==> src/rtl/l2_cache_control_if.sv <==
// Bundle of the upstream request, datapath status/control and pmem handshake
// signals between the L2 cache controller and its environment.
interface l2_cache_control_if #(
  parameter int INDEX_W = 3
);
  logic               mem_read;
  logic               mem_write;
  logic               mem_resp;
  logic [INDEX_W-1:0] in_index;
  logic [1:0]         hit;
  logic [1:0]         valid;
  logic [1:0]         dirty;
  logic [1:0]         set_load;
  logic               write_type;
  logic               data_sel;
  logic               pmem_addr_sel;
  logic               victim_way;
  logic               pmem_read;
  logic               pmem_write;
  logic               pmem_resp;

  // Environment side: upstream requester, datapath status and pmem responder.
  modport master (
    output mem_read, mem_write, in_index, hit, valid, dirty, pmem_resp,
    input  mem_resp, set_load, write_type, data_sel, pmem_addr_sel,
           victim_way, pmem_read, pmem_write
  );

  // Controller side.
  modport slave (
    input  mem_read, mem_write, in_index, hit, valid, dirty, pmem_resp,
    output mem_resp, set_load, write_type, data_sel, pmem_addr_sel,
           victim_way, pmem_read, pmem_write
  );
endinterface

==> src/rtl/l2_cache_control.sv <==
// Control FSM for a 2-way L2 cache: zero-cycle hits, dirty-victim writeback,
// line allocation over the pmem handshake, and per-index LRU tracking.
module l2_cache_control #(
  parameter int NUM_LINES = 8,
  parameter int INDEX_W   = 3
) (
  input  logic                 clk,
  input  logic                 rst_n,
  l2_cache_control_if.slave    bus
);

  typedef enum logic [1:0] {
    IDLE      = 2'd0,
    WRITEBACK = 2'd1,
    ALLOCATE  = 2'd2
  } state_e;

  state_e               state, state_next;
  logic [NUM_LINES-1:0] lru;          // lru[i] = way to evict next at index i
  logic                 victim_way_q;

  logic req, is_write, any_hit, hit_way, lru_cur;
  logic lru_upd, lru_way, latch_victim;

  assign req      = bus.mem_read | bus.mem_write;
  assign is_write = bus.mem_write;
  assign any_hit  = |bus.hit;
  assign hit_way  = ~bus.hit[0];        // way0 wins when both ways match
  assign lru_cur  = lru[bus.in_index];

  assign bus.victim_way = victim_way_q;

  // NOTE: sequential state uses non-blocking (<=) so every flop samples the
  // pre-edge values; blocking here would create order-dependent races.
  // NOTE: the LRU array is small flop storage and must come up as all-zero,
  // so it is reset like any other register rather than left uninitialised.
  always_ff @(posedge clk or negedge rst_n) begin
    if (!rst_n) begin
      state        <= IDLE;
      lru          <= '0;
      victim_way_q <= 1'b0;
    end else begin
      state <= state_next;
      if (lru_upd)      lru[bus.in_index] <= ~lru_way;
      if (latch_victim) victim_way_q      <= lru_cur;
    end
  end

  // NOTE: every signal driven here gets a default first, so no path through
  // the case can leave one unassigned and infer a latch.
  always_comb begin
    state_next        = state;
    lru_upd           = 1'b0;
    lru_way           = 1'b0;
    latch_victim      = 1'b0;
    bus.mem_resp      = 1'b0;
    bus.set_load      = 2'b00;
    bus.write_type    = 1'b0;
    bus.data_sel      = 1'b0;
    bus.pmem_addr_sel = 1'b0;
    bus.pmem_read     = 1'b0;
    bus.pmem_write    = 1'b0;

    // Outputs are held quiet while reset is asserted, even mid-transaction.
    if (rst_n) begin
      unique case (state)
        IDLE: begin
          if (req && any_hit) begin
            bus.mem_resp = 1'b1;
            lru_upd      = 1'b1;
            lru_way      = hit_way;
            if (is_write) begin
              bus.set_load[hit_way] = 1'b1;
              bus.write_type        = 1'b1;
              bus.data_sel          = 1'b0;
            end
          end else if (req) begin
            latch_victim = 1'b1;
            if (bus.valid[lru_cur] && bus.dirty[lru_cur])
              state_next = WRITEBACK;
            else
              state_next = ALLOCATE;
          end
        end

        WRITEBACK: begin
          bus.pmem_write    = 1'b1;
          bus.pmem_addr_sel = 1'b1;
          if (bus.pmem_resp) state_next = ALLOCATE;
        end

        ALLOCATE: begin
          bus.pmem_read     = 1'b1;
          bus.pmem_addr_sel = 1'b0;
          if (bus.pmem_resp) begin
            bus.set_load[victim_way_q] = 1'b1;
            bus.write_type             = 1'b0;
            bus.data_sel               = 1'b1;
            lru_upd                    = 1'b1;
            lru_way                    = victim_way_q;
            state_next                 = IDLE;
          end
        end

        default: state_next = IDLE;
      endcase
    end
  end

endmodule
==> src/flat_wrapper.sv <==
// flat-port wrapper written by rule: the top's interface ports become plain ports
module l2_cache_control_flat 
#(
  parameter int NUM_LINES = 8,
  parameter int INDEX_W   = 3
)
  (clk, rst_n, bus_mem_read, bus_mem_write, bus_in_index, bus_hit, bus_valid, bus_dirty, bus_pmem_resp, bus_mem_resp, bus_set_load, bus_write_type, bus_data_sel, bus_pmem_addr_sel, bus_victim_way, bus_pmem_read, bus_pmem_write);
  l2_cache_control_if #(.INDEX_W(INDEX_W)) bus_i ();
  input  logic clk;
  input  logic rst_n;
  input wire logic [$bits(bus_i.mem_read)-1:0] bus_mem_read;
  input wire logic [$bits(bus_i.mem_write)-1:0] bus_mem_write;
  input wire logic [$bits(bus_i.in_index)-1:0] bus_in_index;
  input wire logic [$bits(bus_i.hit)-1:0] bus_hit;
  input wire logic [$bits(bus_i.valid)-1:0] bus_valid;
  input wire logic [$bits(bus_i.dirty)-1:0] bus_dirty;
  input wire logic [$bits(bus_i.pmem_resp)-1:0] bus_pmem_resp;
  output wire logic [$bits(bus_i.mem_resp)-1:0] bus_mem_resp;
  output wire logic [$bits(bus_i.set_load)-1:0] bus_set_load;
  output wire logic [$bits(bus_i.write_type)-1:0] bus_write_type;
  output wire logic [$bits(bus_i.data_sel)-1:0] bus_data_sel;
  output wire logic [$bits(bus_i.pmem_addr_sel)-1:0] bus_pmem_addr_sel;
  output wire logic [$bits(bus_i.victim_way)-1:0] bus_victim_way;
  output wire logic [$bits(bus_i.pmem_read)-1:0] bus_pmem_read;
  output wire logic [$bits(bus_i.pmem_write)-1:0] bus_pmem_write;
  assign bus_i.mem_read = bus_mem_read;
  assign bus_i.mem_write = bus_mem_write;
  assign bus_i.in_index = bus_in_index;
  assign bus_i.hit = bus_hit;
  assign bus_i.valid = bus_valid;
  assign bus_i.dirty = bus_dirty;
  assign bus_i.pmem_resp = bus_pmem_resp;
  assign bus_mem_resp = bus_i.mem_resp;
  assign bus_set_load = bus_i.set_load;
  assign bus_write_type = bus_i.write_type;
  assign bus_data_sel = bus_i.data_sel;
  assign bus_pmem_addr_sel = bus_i.pmem_addr_sel;
  assign bus_victim_way = bus_i.victim_way;
  assign bus_pmem_read = bus_i.pmem_read;
  assign bus_pmem_write = bus_i.pmem_write;
  l2_cache_control #(.NUM_LINES(NUM_LINES), .INDEX_W(INDEX_W)) u_core (.clk(clk), .rst_n(rst_n), .bus(bus_i));
endmodule
==> config.mk <==
export PLATFORM = ihp-sg13g2
export DESIGN_NAME = l2_cache_control_flat
export DESIGN_NICKNAME = d
export VERILOG_FILES = /design/src/rtl/l2_cache_control_if.sv /design/src/rtl/l2_cache_control.sv /design/src/flat_wrapper.sv
export SDC_FILE = /design/constraint.sdc
export NUM_CORES = 1
export LEC_CHECK = 0
export BUFFER_PORTS_ARGS = -buffer_cell sg13g2_buf_2
export CAP_MARGIN = 40
export CORE_MARGIN = 24
export CORE_UTILIZATION = 30
export CTS_CLUSTER_DIAMETER = 100
export DETAILED_ROUTE_END_ITERATION = 7
export PLACE_DENSITY_LB_ADDON = 0.12
export SLEW_MARGIN = 20
export SYNTH_ARGS = -nofsm -noshare
export SYNTH_HDL_FRONTEND = slang
export SYNTH_SLANG_ARGS = --single-unit
==> constraint.sdc <==
create_clock -name clk -period 1 [get_ports clk]
set_input_delay 0.05 -clock clk [delete_from_list [all_inputs] [get_ports clk]]
set_output_delay 0.05 -clock clk [all_outputs]
set_load 0.005 [all_outputs]
==> results of run 1 <==
==> how the worst min path moves through the flow <==
stage	from	endpoint	slack, ps	depth (start not counted)
after CTS	rst_n	u_core.lru[3]$_DFFE_PN0P_	90	1
after floorplan	rst_n	u_core.bus.victim_way$_DFFE_PN0P_	150	0
after global routing	rst_n	u_core.lru[3]$_DFFE_PN0P_	90	1
final	rst_n	u_core.lru[3]$_DFFE_PN0P_	90	1
after global placement	rst_n	u_core.lru[3]$_DFFE_PN0P_	280	1
after detailed placement	rst_n	u_core.lru[0]$_DFFE_PN0P_	280	1
==> per-stage QoR <==
| stage | worst slack [ps] | hold slack, ps | setup TNS (ps) | area (µm²) |
|---|---|---|---|---|
| 6_report | 44.8 | 94.0 | 0 | 1790 |
| 5_1_grt | -36.4 | 88.1 | -98.4 | 1790 |
| 4_1_cts | 2.49 | 86.1 | 0 | 1690 |
| 3_5_place_dp | -43.6 | 276 | -43.6 | 1650 |
| 3_3_place_gp | 10.7 | 276 | 0 | 1650 |
| 2_1_floorplan | 56.6 | 147 | 0 | 1420 |
==> cells by family (layout without fill, tap and decap cells) <==
group | Yosys count | in the layout | synth area share [%]
buffers and inverters | 8 | 48 | 7.39
multiplexers | 13 | 13 | 16.8
AO/OA/AOI/OAI | 11 | 11 | 7.77
flip-flops | 11 | 11 | 37.8
AND/OR/NAND/NOR | 48 | 48 | 30.2
==> flip-flops by register name (all words and copies together), names as in the netlist <==
register,cells
u_core.bus.victim_way,1
u_core.lru,8
u_core.state,2
==> layout make-up <==
class	instances	area [µm²]
Fill cell	293	2620
Multi-Input combinational cell	72	831
Sequential cell	11	543
Timing Repair Buffer	40	363
Clock buffer	3	27.2
Inverter	4	21.8
Clock inverter	1	5.44
==> cells in the final DEF (no fill, tap or decap), drive strengths merged <==
master and instances:
o21ai 5, or2 3, inv 5, nand4 5, buf 43, nand2 6
nand2b 4, dfrbpq 11, nor3 3, nor2 12, a22oi 2, a21o 2
nand3b 4, nand3 2, nor2b 3, mux2 13, and3 1, and2 5
a21oi 2
==> timing repair <==
| action | in CTS | in global routing |
|---|---|---|
| hold buffers | 0 | 0 |
| cloned | 0 | 0 |
| resized for setup | 1 | 12 |
| setup buffers | 1 | 4 |
| pin swaps | 1 | 6 |
| setup endpoints to repair | 2 | 13 |
==> power groups by stage <==
stage | combinational, W | sequential (W) | clock, W
floorplan | 0.000304 | 0.000912 | 0
global placement | 0.000456 | 0.000935 | 0
detailed placement | 0.000459 | 0.000931 | 0
CTS | 0.000467 | 0.000925 | 0.000164
global route | 0.000567 | 0.000943 | 0.000180
finish | 0.000513 | 0.000924 | 0.000158
==> per-layer routing <==
layer / part of all wire [%] / vias up / global-route usage, %
Metal1: - / 403 / -
Metal2: 55 / 351 / 7.58
Metal3: 44 / 8 / 5.21
Metal4: 0.80 / 0 / 0
Metal5: 0 / - / 0
==> flow_summary.ini, run 1 <==
[status]
status = completed

[clock_network]
cts.sinks = 11
cts.path.max_buffers = 2
cts_inserted_buffers = 3
clkTransAtPathRegs_ps = 70
htree_num_levels = 1
cts_tree = built
insertion_delay_ps = 170
root_buffer = buf_2

[logic_synthesis]
syn_area_mm2 = 0.00142
yosysMostFrequentCell = nor2_1
syn_inst = 91
ys.flop_type = dfrbpq_1
synth.yosys.seq_area_share_pct = 37.8
avgSynthCellArea_um2 = 15.7
synth.distinct_cells = 22
yosysTopAreaCellShare_pct = 37.8
synth_seq_cells = 11
yosysTopAreaCell = dfrbpq_1
yosys-top-cells-count = nor2_1 (12), dfrbpq_1 (11), mux2_1 (11)
synth_area_leaders = dfrbpq_1 (38%), mux2_1 (14%), nor2_1 (6.1%), nand4_1 (3.8%), nand3b_1 (3.6%)
synth_nets = 105
yosysWarnings = 1

[power]
clkPwrFrac_pct = 9.9
netSwitchingFraction_pct = 24.1
p_sw_w = 0.000384
internal-power_w = 0.00121
p_leak_nw = 171
combPwrFrac_pct = 32.2
ir_drop_uv = 10600
finalPower_w = 0.00159
power_density_mw_per_mm2 = 891
p_seq_share_pct = 57.9

[floorplanning]
start_util_pct = 32.3
die_area_mm2 = 0.0137
ios = 23
fp.dieW_um = 117
rows = 17
core_mm2 = 0.00441
die_h_um = 117
tap_cells = 0

[placed_design]
place_congestion = 0.486
io_buffers = 22
dpl.hpwl_um = 2480
dpl.cell_count = 122

[route]
metal4RoutedLength_um = 25
vias = 762
wl_metal3_um = 1370
via_per_inst = 5.82
dr.pass1.iters = 4
drcViolationCount = 0
metal2_length_um = 1720
drt-wirelength-per-cell_um = 23.8
routed_wl_um = 3120
postRouteAntennaNets = 0
drt_iter0_markers = 42

[critical_path]
worstPathArrival_ps = 1010
critPathSlowestCell = dfrbpq_1
critPathLaunch = u_core.lru[5]$_DFFE_PN0P_
r2r_start = u_core.lru[5]$_DFFE_PN0P_
worstSetupEndpointType = register
crit_cells = 6
critical_path.cell_chain = mux2_1 -> a22oi_1 -> nand4_1 -> buf_4 -> mux2_1 -> o21ai_1
path_class = register to register
cp.required_ps = 1050
cpLargestDelayFamily = multiplexers
path_buf_inv = 1
worstReg2RegEnd = u_core.state[0]$_DFFE_PN0P_
path_common_cell = mux2_1
worstPathMaxFanout = 3
reg2reg_slack_ps = 40
slowest_delay_ps = 190
reg2reg_depth = 6
worst_setup_path_start_kind = register
crit_path_end = u_core.state[0]$_DFFE_PN0P_

[sta]
worst_slew_pin_slew_ps = 237
timing.fmax_mhz = 1050
finalSetupViolCount = 0
slew_viol_final = 0
fin_crit_ps = 955
post-route-period-util_pct = 95.5
maxSlewHeadroom_pct = 90.6
hold_violations = 0
rsz0062_at_grt = yes
skew_ps = 10.0
drv_fanout = 0

[global_route]
antenna_found_initial = 0
first_global_vias = 827
grt_max_degree = 9
grtUsageTotal_pct = 3.13
grt_overflow_total = 0
grt_pass1_wl_um = 4900

[final_layout]
syn_to_final_growth_pct = 25.7
final_util_pct = 40.6
drive_gt1_share_pct = 32.8
n_antenna_cell = 0
final_nets = 146
stdcell_count = 131

[min_path]
hp-class = primary input to async pin

[job]
max_cap_viol_count = 0
No activity file was read; power rests on OpenSTA's default activity.
==> run 2, diff against run 1 <==
==> constraint.sdc (replaced) <==
create_clock -name clk -period 1 [get_ports clk]
set_input_delay 0.05 -clock clk [delete_from_list [all_inputs] [get_ports clk]]
set_output_delay 0.05 -clock clk [all_outputs]
set_load 0.1 [all_outputs]
==> flow_summary.ini, run 2 (synthesis gave the netlist of run 1 again) <==
[final_layout]
layout_commonest_cell = buf_2
final_area_mm2 = 0.00206
final_cell_mix = buf_2 (22), buf_1 (14), mux2_1 (11)
n_antenna_cell = 0
final_nets = 149
fill_cells = 271
stdcell_count = 134
regMostFlops = u_core.lru
syn_to_final_growth_pct = 44.5
drive_gt1_share_pct = 38.8
largest_reg_flops = 8

[critical_path]
worst_setup_path_start_kind = register
cp.required_ps = 1060
worstSetupEndpointType = register
worstPathMaxFanout = 6
worstPathArrival_ps = 1040
reg2reg_depth = 5
path_class = register to register

[sta]
finalSetupViolCount = 0
fin_hold_ws_ps = 108
worst_slew_pin_slew_ps = 241
skew_ps = 7.64
post-route-period-util_pct = 97.7
maxSlewHeadroom_pct = 90.4
drv_fanout = 0
hold_violations = 0
rsz0062_at_grt = yes
fin_crit_ps = 977
slew_viol_final = 0
setup_tns_ps = 0
fin_ws_ps = 23.4
timing.fmax_mhz = 1020

[clock_network]
root_buffer = buf_2
cts_inserted_buffers = 3
cts_tree = built
cts.sinks = 11
cts.path.max_buffers = 2
clkTransAtPathRegs_ps = 70
insertion_delay_ps = 170
htree_num_levels = 1
cts_hold_buf = 0

[floorplanning]
start_util_pct = 32.3
die_area_mm2 = 0.0137
fp.dieW_um = 117
core_mm2 = 0.00441
tap_cells = 0
rows = 17
die_h_um = 117
ios = 23

[global_route]
antenna_found_initial = 0
grtUsageTotal_pct = 3.25
grt_pass1_wl_um = 4980
grt_overflow_total = 0
first_global_vias = 795
grt_max_degree = 9

[power]
p_sw_w = 0.000628
combPwrFrac_pct = 45.3
p_leak_nw = 164
power_density_mw_per_mm2 = 967
clkPwrFrac_pct = 7.8
p_seq_share_pct = 46.9
internal-power_w = 0.00136
ir_drop_uv = 5040
netSwitchingFraction_pct = 31.6

[route]
wl_metal3_um = 1290
vias = 756
routed_wl_um = 3250
routed.top_layer = Metal4
drt_iter0_markers = 48
metal2_length_um = 1810
dr.pass1.iters = 4
drt-wirelength-per-cell_um = 24.2
postRouteAntennaNets = 0
via_per_inst = 5.64
metal4RoutedLength_um = 142
drcViolationCount = 0

[min_path]
hp-class = primary input to async pin

[placed_design]
dpl-instance-area_mm2 = 0.00187
dpl.cell_count = 120
place_ws_ps = -33.6
place_congestion = 0.499
io_buffers = 22
dpl.hpwl_um = 2580

[job]
max_cap_viol_count = 0

[status]
status = completed
## run 2: cell types whose count changed in the layout (fill, tap and decap cells not counted), sizes merged
cell / change
buf: +3
## run 2: final timing paths
check                      slack (ps)                        start                           to
min in group clk                  150                bus_pmem_resp  u_core.state[0]$_DFFE_PN0P_
hold reg to reg                   330    u_core.lru[1]$_DFFE_PN0P_    u_core.lru[1]$_DFFE_PN0P_
setup / recovery                   20  u_core.state[0]$_DFFE_PN0P_    u_core.lru[4]$_DFFE_PN0P_
setup reg to reg                   20  u_core.state[0]$_DFFE_PN0P_    u_core.lru[4]$_DFFE_PN0P_
hold / removal                    110                        rst_n    u_core.lru[5]$_DFFE_PN0P_
max in group asynchronous         450                        rst_n    u_core.lru[6]$_DFFE_PN0P_
## run 2: metrics by stage
step                util (%)  total power [W]
floorplan                  -          0.00145
global placement        42.5          0.00177
detailed placement      42.5          0.00177
CTS                     44.5          0.00196
global route            46.6          0.00210
finish                  46.6          0.00199
## run 2: power groups by stage
stage,registers (W),logic (W),clock network (W)
3_3_place_gp,0.000949,0.000826,0
6_report,0.000933,0.000901,0.000155
4_1_cts,0.000939,0.000854,0.000164
3_5_place_dp,0.000954,0.000818,0
2_1_floorplan,0.000984,0.000469,0
5_1_grt,0.000956,0.000961,0.000183
## run 2: area by class of cell
type	count	area (µm²)	share of cell area, %
Sequential cell	11	544	26.5
Clock buffer	3	27.2	1.32
Inverter	4	23.6	1.15
Clock inverter	1	5.44	0.265
Timing Repair Buffer	43	622	30.2
Multi-Input combinational cell	72	835	40.6
## run 2: repair_timing
item / in CTS / in global routing
gates resized for setup: 7 / 9
setup buffers: 4 / 6
setup endpoints to repair: 8 / 15
pin swaps: 4 / 8
## run 2: worst max-delay path, stage by stage (launching register included)
cell and delay, ps:
dfrbpq_2 230, nand2b_1 120, nor2_1 80, o21ai_1 140, nor3_2 130, mux2_1 180
## run 2: per-layer routing
metal,up-vias,GRT usage (%)
Metal5,-,0
Metal1,410,-
Metal4,0,0.135
Metal3,18,4.90
Metal2,328,8.39
==> run 3, diff against run 2 <==
--- a/config.mk
+++ b/config.mk
@@ -6,4 +6,5 @@
 export NUM_CORES = 1
 export LEC_CHECK = 0
+export ABC_AREA = 1
 export BUFFER_PORTS_ARGS = -buffer_cell sg13g2_buf_2
 export CAP_MARGIN = 40
==> constraint.sdc (replaced) <==
create_clock -name clk -period 1 [get_ports clk]
set_input_delay 0.05 -clock clk [delete_from_list [all_inputs] [get_ports clk]]
set_output_delay 0.05 -clock clk [all_outputs]
set_load 0.02 [all_outputs]
==> flow_summary.ini, run 3 <==
[power]
p_sw_w = 0.000453
netSwitchingFraction_pct = 28.6
power_density_mw_per_mm2 = 949
clkPwrFrac_pct = 9.8
ir_drop_uv = 8470
p_leak_nw = 170
p_seq_share_pct = 59.8
internal-power_w = 0.00113
finalPower_w = 0.00158
combPwrFrac_pct = 30.4

[critical_path]
worstPathArrival_ps = 910
worstSetupEndpointType = primary output
r2r_start = u_core.state[1]$_DFFE_PN0P_
worst_setup_path_start_kind = register
reg2reg_slack_ps = 70
cp.required_ps = 950
reg2reg_depth = 7
path_class = register to primary output
worstReg2RegEnd = u_core.lru[6]$_DFFE_PN0P_
worstPathMaxFanout = 4

[sta]
fin_hold_ws_ps = 127
maxSlewHeadroom_pct = 92.5
timing.fmax_mhz = 1040
rsz0062_at_grt = yes
finalSetupViolCount = 0
drv_fanout = 0
skew_ps = 6.53
hold_violations = 0
post-route-period-util_pct = 95.7
fin_ws_ps = 42.8
fin_crit_ps = 957
slew_viol_final = 0
worst_slew_pin_slew_ps = 189

[logic_synthesis]
synth_nets = 119
yosysTopAreaCell = dfrbpq_1
yosys-top-cells-count = nand2_1 (23), nand3_1 (16), dfrbpq_1 (11), nor2_1 (11), o21ai_1 (10)
syn_inst = 105
synth_seq_cells = 11
yosysMostFrequentCell = nand2_1
synth.yosys.seq_area_share_pct = 39.5
yosysWarnings = 1
avgSynthCellArea_um2 = 13.0
yosysTopAreaCellShare_pct = 39.5
synth.distinct_cells = 17
syn_area_mm2 = 0.00136
ys.flop_type = dfrbpq_1
synth_area_leaders = dfrbpq_1 (40%), nand2_1 (12%), nand3_1 (11%), o21ai_1 (6.7%), nor2_1 (5.9%)

[global_route]
grt_pass1_wl_um = 4510
grt_max_degree = 9
grt_overflow_total = 0
antenna_found_initial = 0
grtUsageTotal_pct = 3.02
first_global_vias = 769

[clock_network]
cts_inserted_buffers = 3
cts.path.max_buffers = 2
cts_hold_buf = 0
htree_num_levels = 1
cts.sinks = 11
root_buffer = buf_2
clkTransAtPathRegs_ps = 70
cts_tree = built
insertion_delay_ps = 170

[placed_design]
place_congestion = 0.450
place_ws_ps = 64.7
io_buffers = 22
dpl.hpwl_um = 2390

[floorplanning]
ios = 23
start_util_pct = 31.6
tap_cells = 0
rows = 17
die_area_mm2 = 0.0133
die_h_um = 115
fp.dieW_um = 115
core_mm2 = 0.00432

[route]
via_per_inst = 5.39
drt-wirelength-per-cell_um = 20.8
dr.pass1.iters = 4
drt_iter0_markers = 28
wl_metal3_um = 1190
metal4RoutedLength_um = 9
metal2_length_um = 1740
postRouteAntennaNets = 0
drcViolationCount = 0
vias = 760
routed_wl_um = 2940

[final_layout]
drive_gt1_share_pct = 32.6
fill_cells = 292
syn_to_final_growth_pct = 22.4
largest_reg_flops = 8
final_util_pct = 38.6
final_cell_mix = buf_2 (27), nand2_1 (23), nand3_1 (16)
n_antenna_cell = 0
layout_commonest_cell = buf_2
regMostFlops = u_core.lru
seqCellArea_um2 = 543
multiInputGateArea_um2 = 724
final_nets = 156

[status]
status = completed

[min_path]
min_from = bus_in_index[2]
whs_path_depth = 3
min_to = u_core.lru[7]$_DFFE_PN0P_
hp-class = primary input to register

[job]
max_cap_viol_count = 0
run 3: cell count changes in the layout (fill, tap and decap cells not counted), moves of 5 or more:
| cell | before | now |
|---|---|---|
| mux2_1 | 11 | 1 |
| buf_16 | 6 | 0 |
| nand3_1 | 2 | 16 |
| buf_2 | 22 | 27 |
| nand2_2 | 1 | 6 |
| nand2_1 | 5 | 23 |
| o21ai_1 | 5 | 10 |
run 3: power by group through the flow:
stage	combinational [W]	sequential (W)	clock, W
detailed placement	0.000440	0.000962	0
global placement	0.000439	0.000962	0
CTS	0.000455	0.000948	0.000164
floorplan	0.000303	0.000947	0
global route	0.000545	0.000962	0.000175
finish	0.000481	0.000945	0.000155
run 3: final cells by class:
| cell class | instances | area share (%) |
|---|---|---|
| Clock buffer | 3 | 1.63 |
| Clock inverter | 1 | 0.326 |
| Inverter | 11 | 4.68 |
| Multi-Input combinational cell | 81 | 43.4 |
| Sequential cell | 11 | 32.5 |
| Timing Repair Buffer | 34 | 17.4 |
run 3: cells by family (layout without fill, tap and decap cells):
kind of cell | after synthesis | after routing | share of synthesized area (%)
AO/OA/AOI/OAI | 14 | 14 | 9.72
buffers and inverters | 13 | 49 | 7.99
flip-flops | 11 | 11 | 39.5
multiplexers | 1 | 1 | 1.33
AND/OR/NAND/NOR | 66 | 66 | 41.4
run 3: worst max-delay path, cell delays in order (launching register included):
cell,delay (ps)
dfrbpq_2,210
inv_4,40
nand4_1,170
a21oi_2,120
inv_1,50
a21oi_2,50
buf_2,100
run 3: per-layer routing:
| metal | vias to the layer above | part of all wire, % | global-route usage, % |
|---|---|---|---|
| Metal1 | 430 | - | - |
| Metal2 | 328 | 59 | 7.62 |
| Metal3 | 2 | 40 | 4.80 |
| Metal4 | 0 | 0.31 | 0 |
| Metal5 | - | 0 | 0 |
run 3: worst max-delay path by stage:
stage                           startpoint                   endpoint  slack, ps  cells after the start
5_1_grt        u_core.state[1]$_DFFE_PN0P_  u_core.lru[7]$_DFFE_PN0P_        -30                      7
3_3_place_gp   u_core.state[0]$_DFFE_PN0P_  u_core.lru[6]$_DFFE_PN0P_         60                      7
2_1_floorplan  u_core.state[0]$_DFFE_PN0P_  u_core.lru[6]$_DFFE_PN0P_         90                      7
6_report       u_core.state[0]$_DFFE_PN0P_            bus_set_load[1]         40                      6
3_5_place_dp   u_core.state[0]$_DFFE_PN0P_  u_core.lru[6]$_DFFE_PN0P_         60                      7
4_1_cts        u_core.state[1]$_DFFE_PN0P_            bus_set_load[1]          2                      8
run 3: metrics by stage:
step	setup TNS [ps]	area (µm²)	cells
4_1_cts	0	1620	136
3_3_place_gp	0	1570	130
5_1_grt	-132	1670	141
2_1_floorplan	0	1360	105
6_report	0	1670	141
3_5_place_dp	0	1570	130
run 3: repair_timing:
action / CTS / global route
setup buffers: 2 / 5
setup endpoints to repair: 1 / 6
resized for setup: 2 / 4
pin swaps: 2 / 6
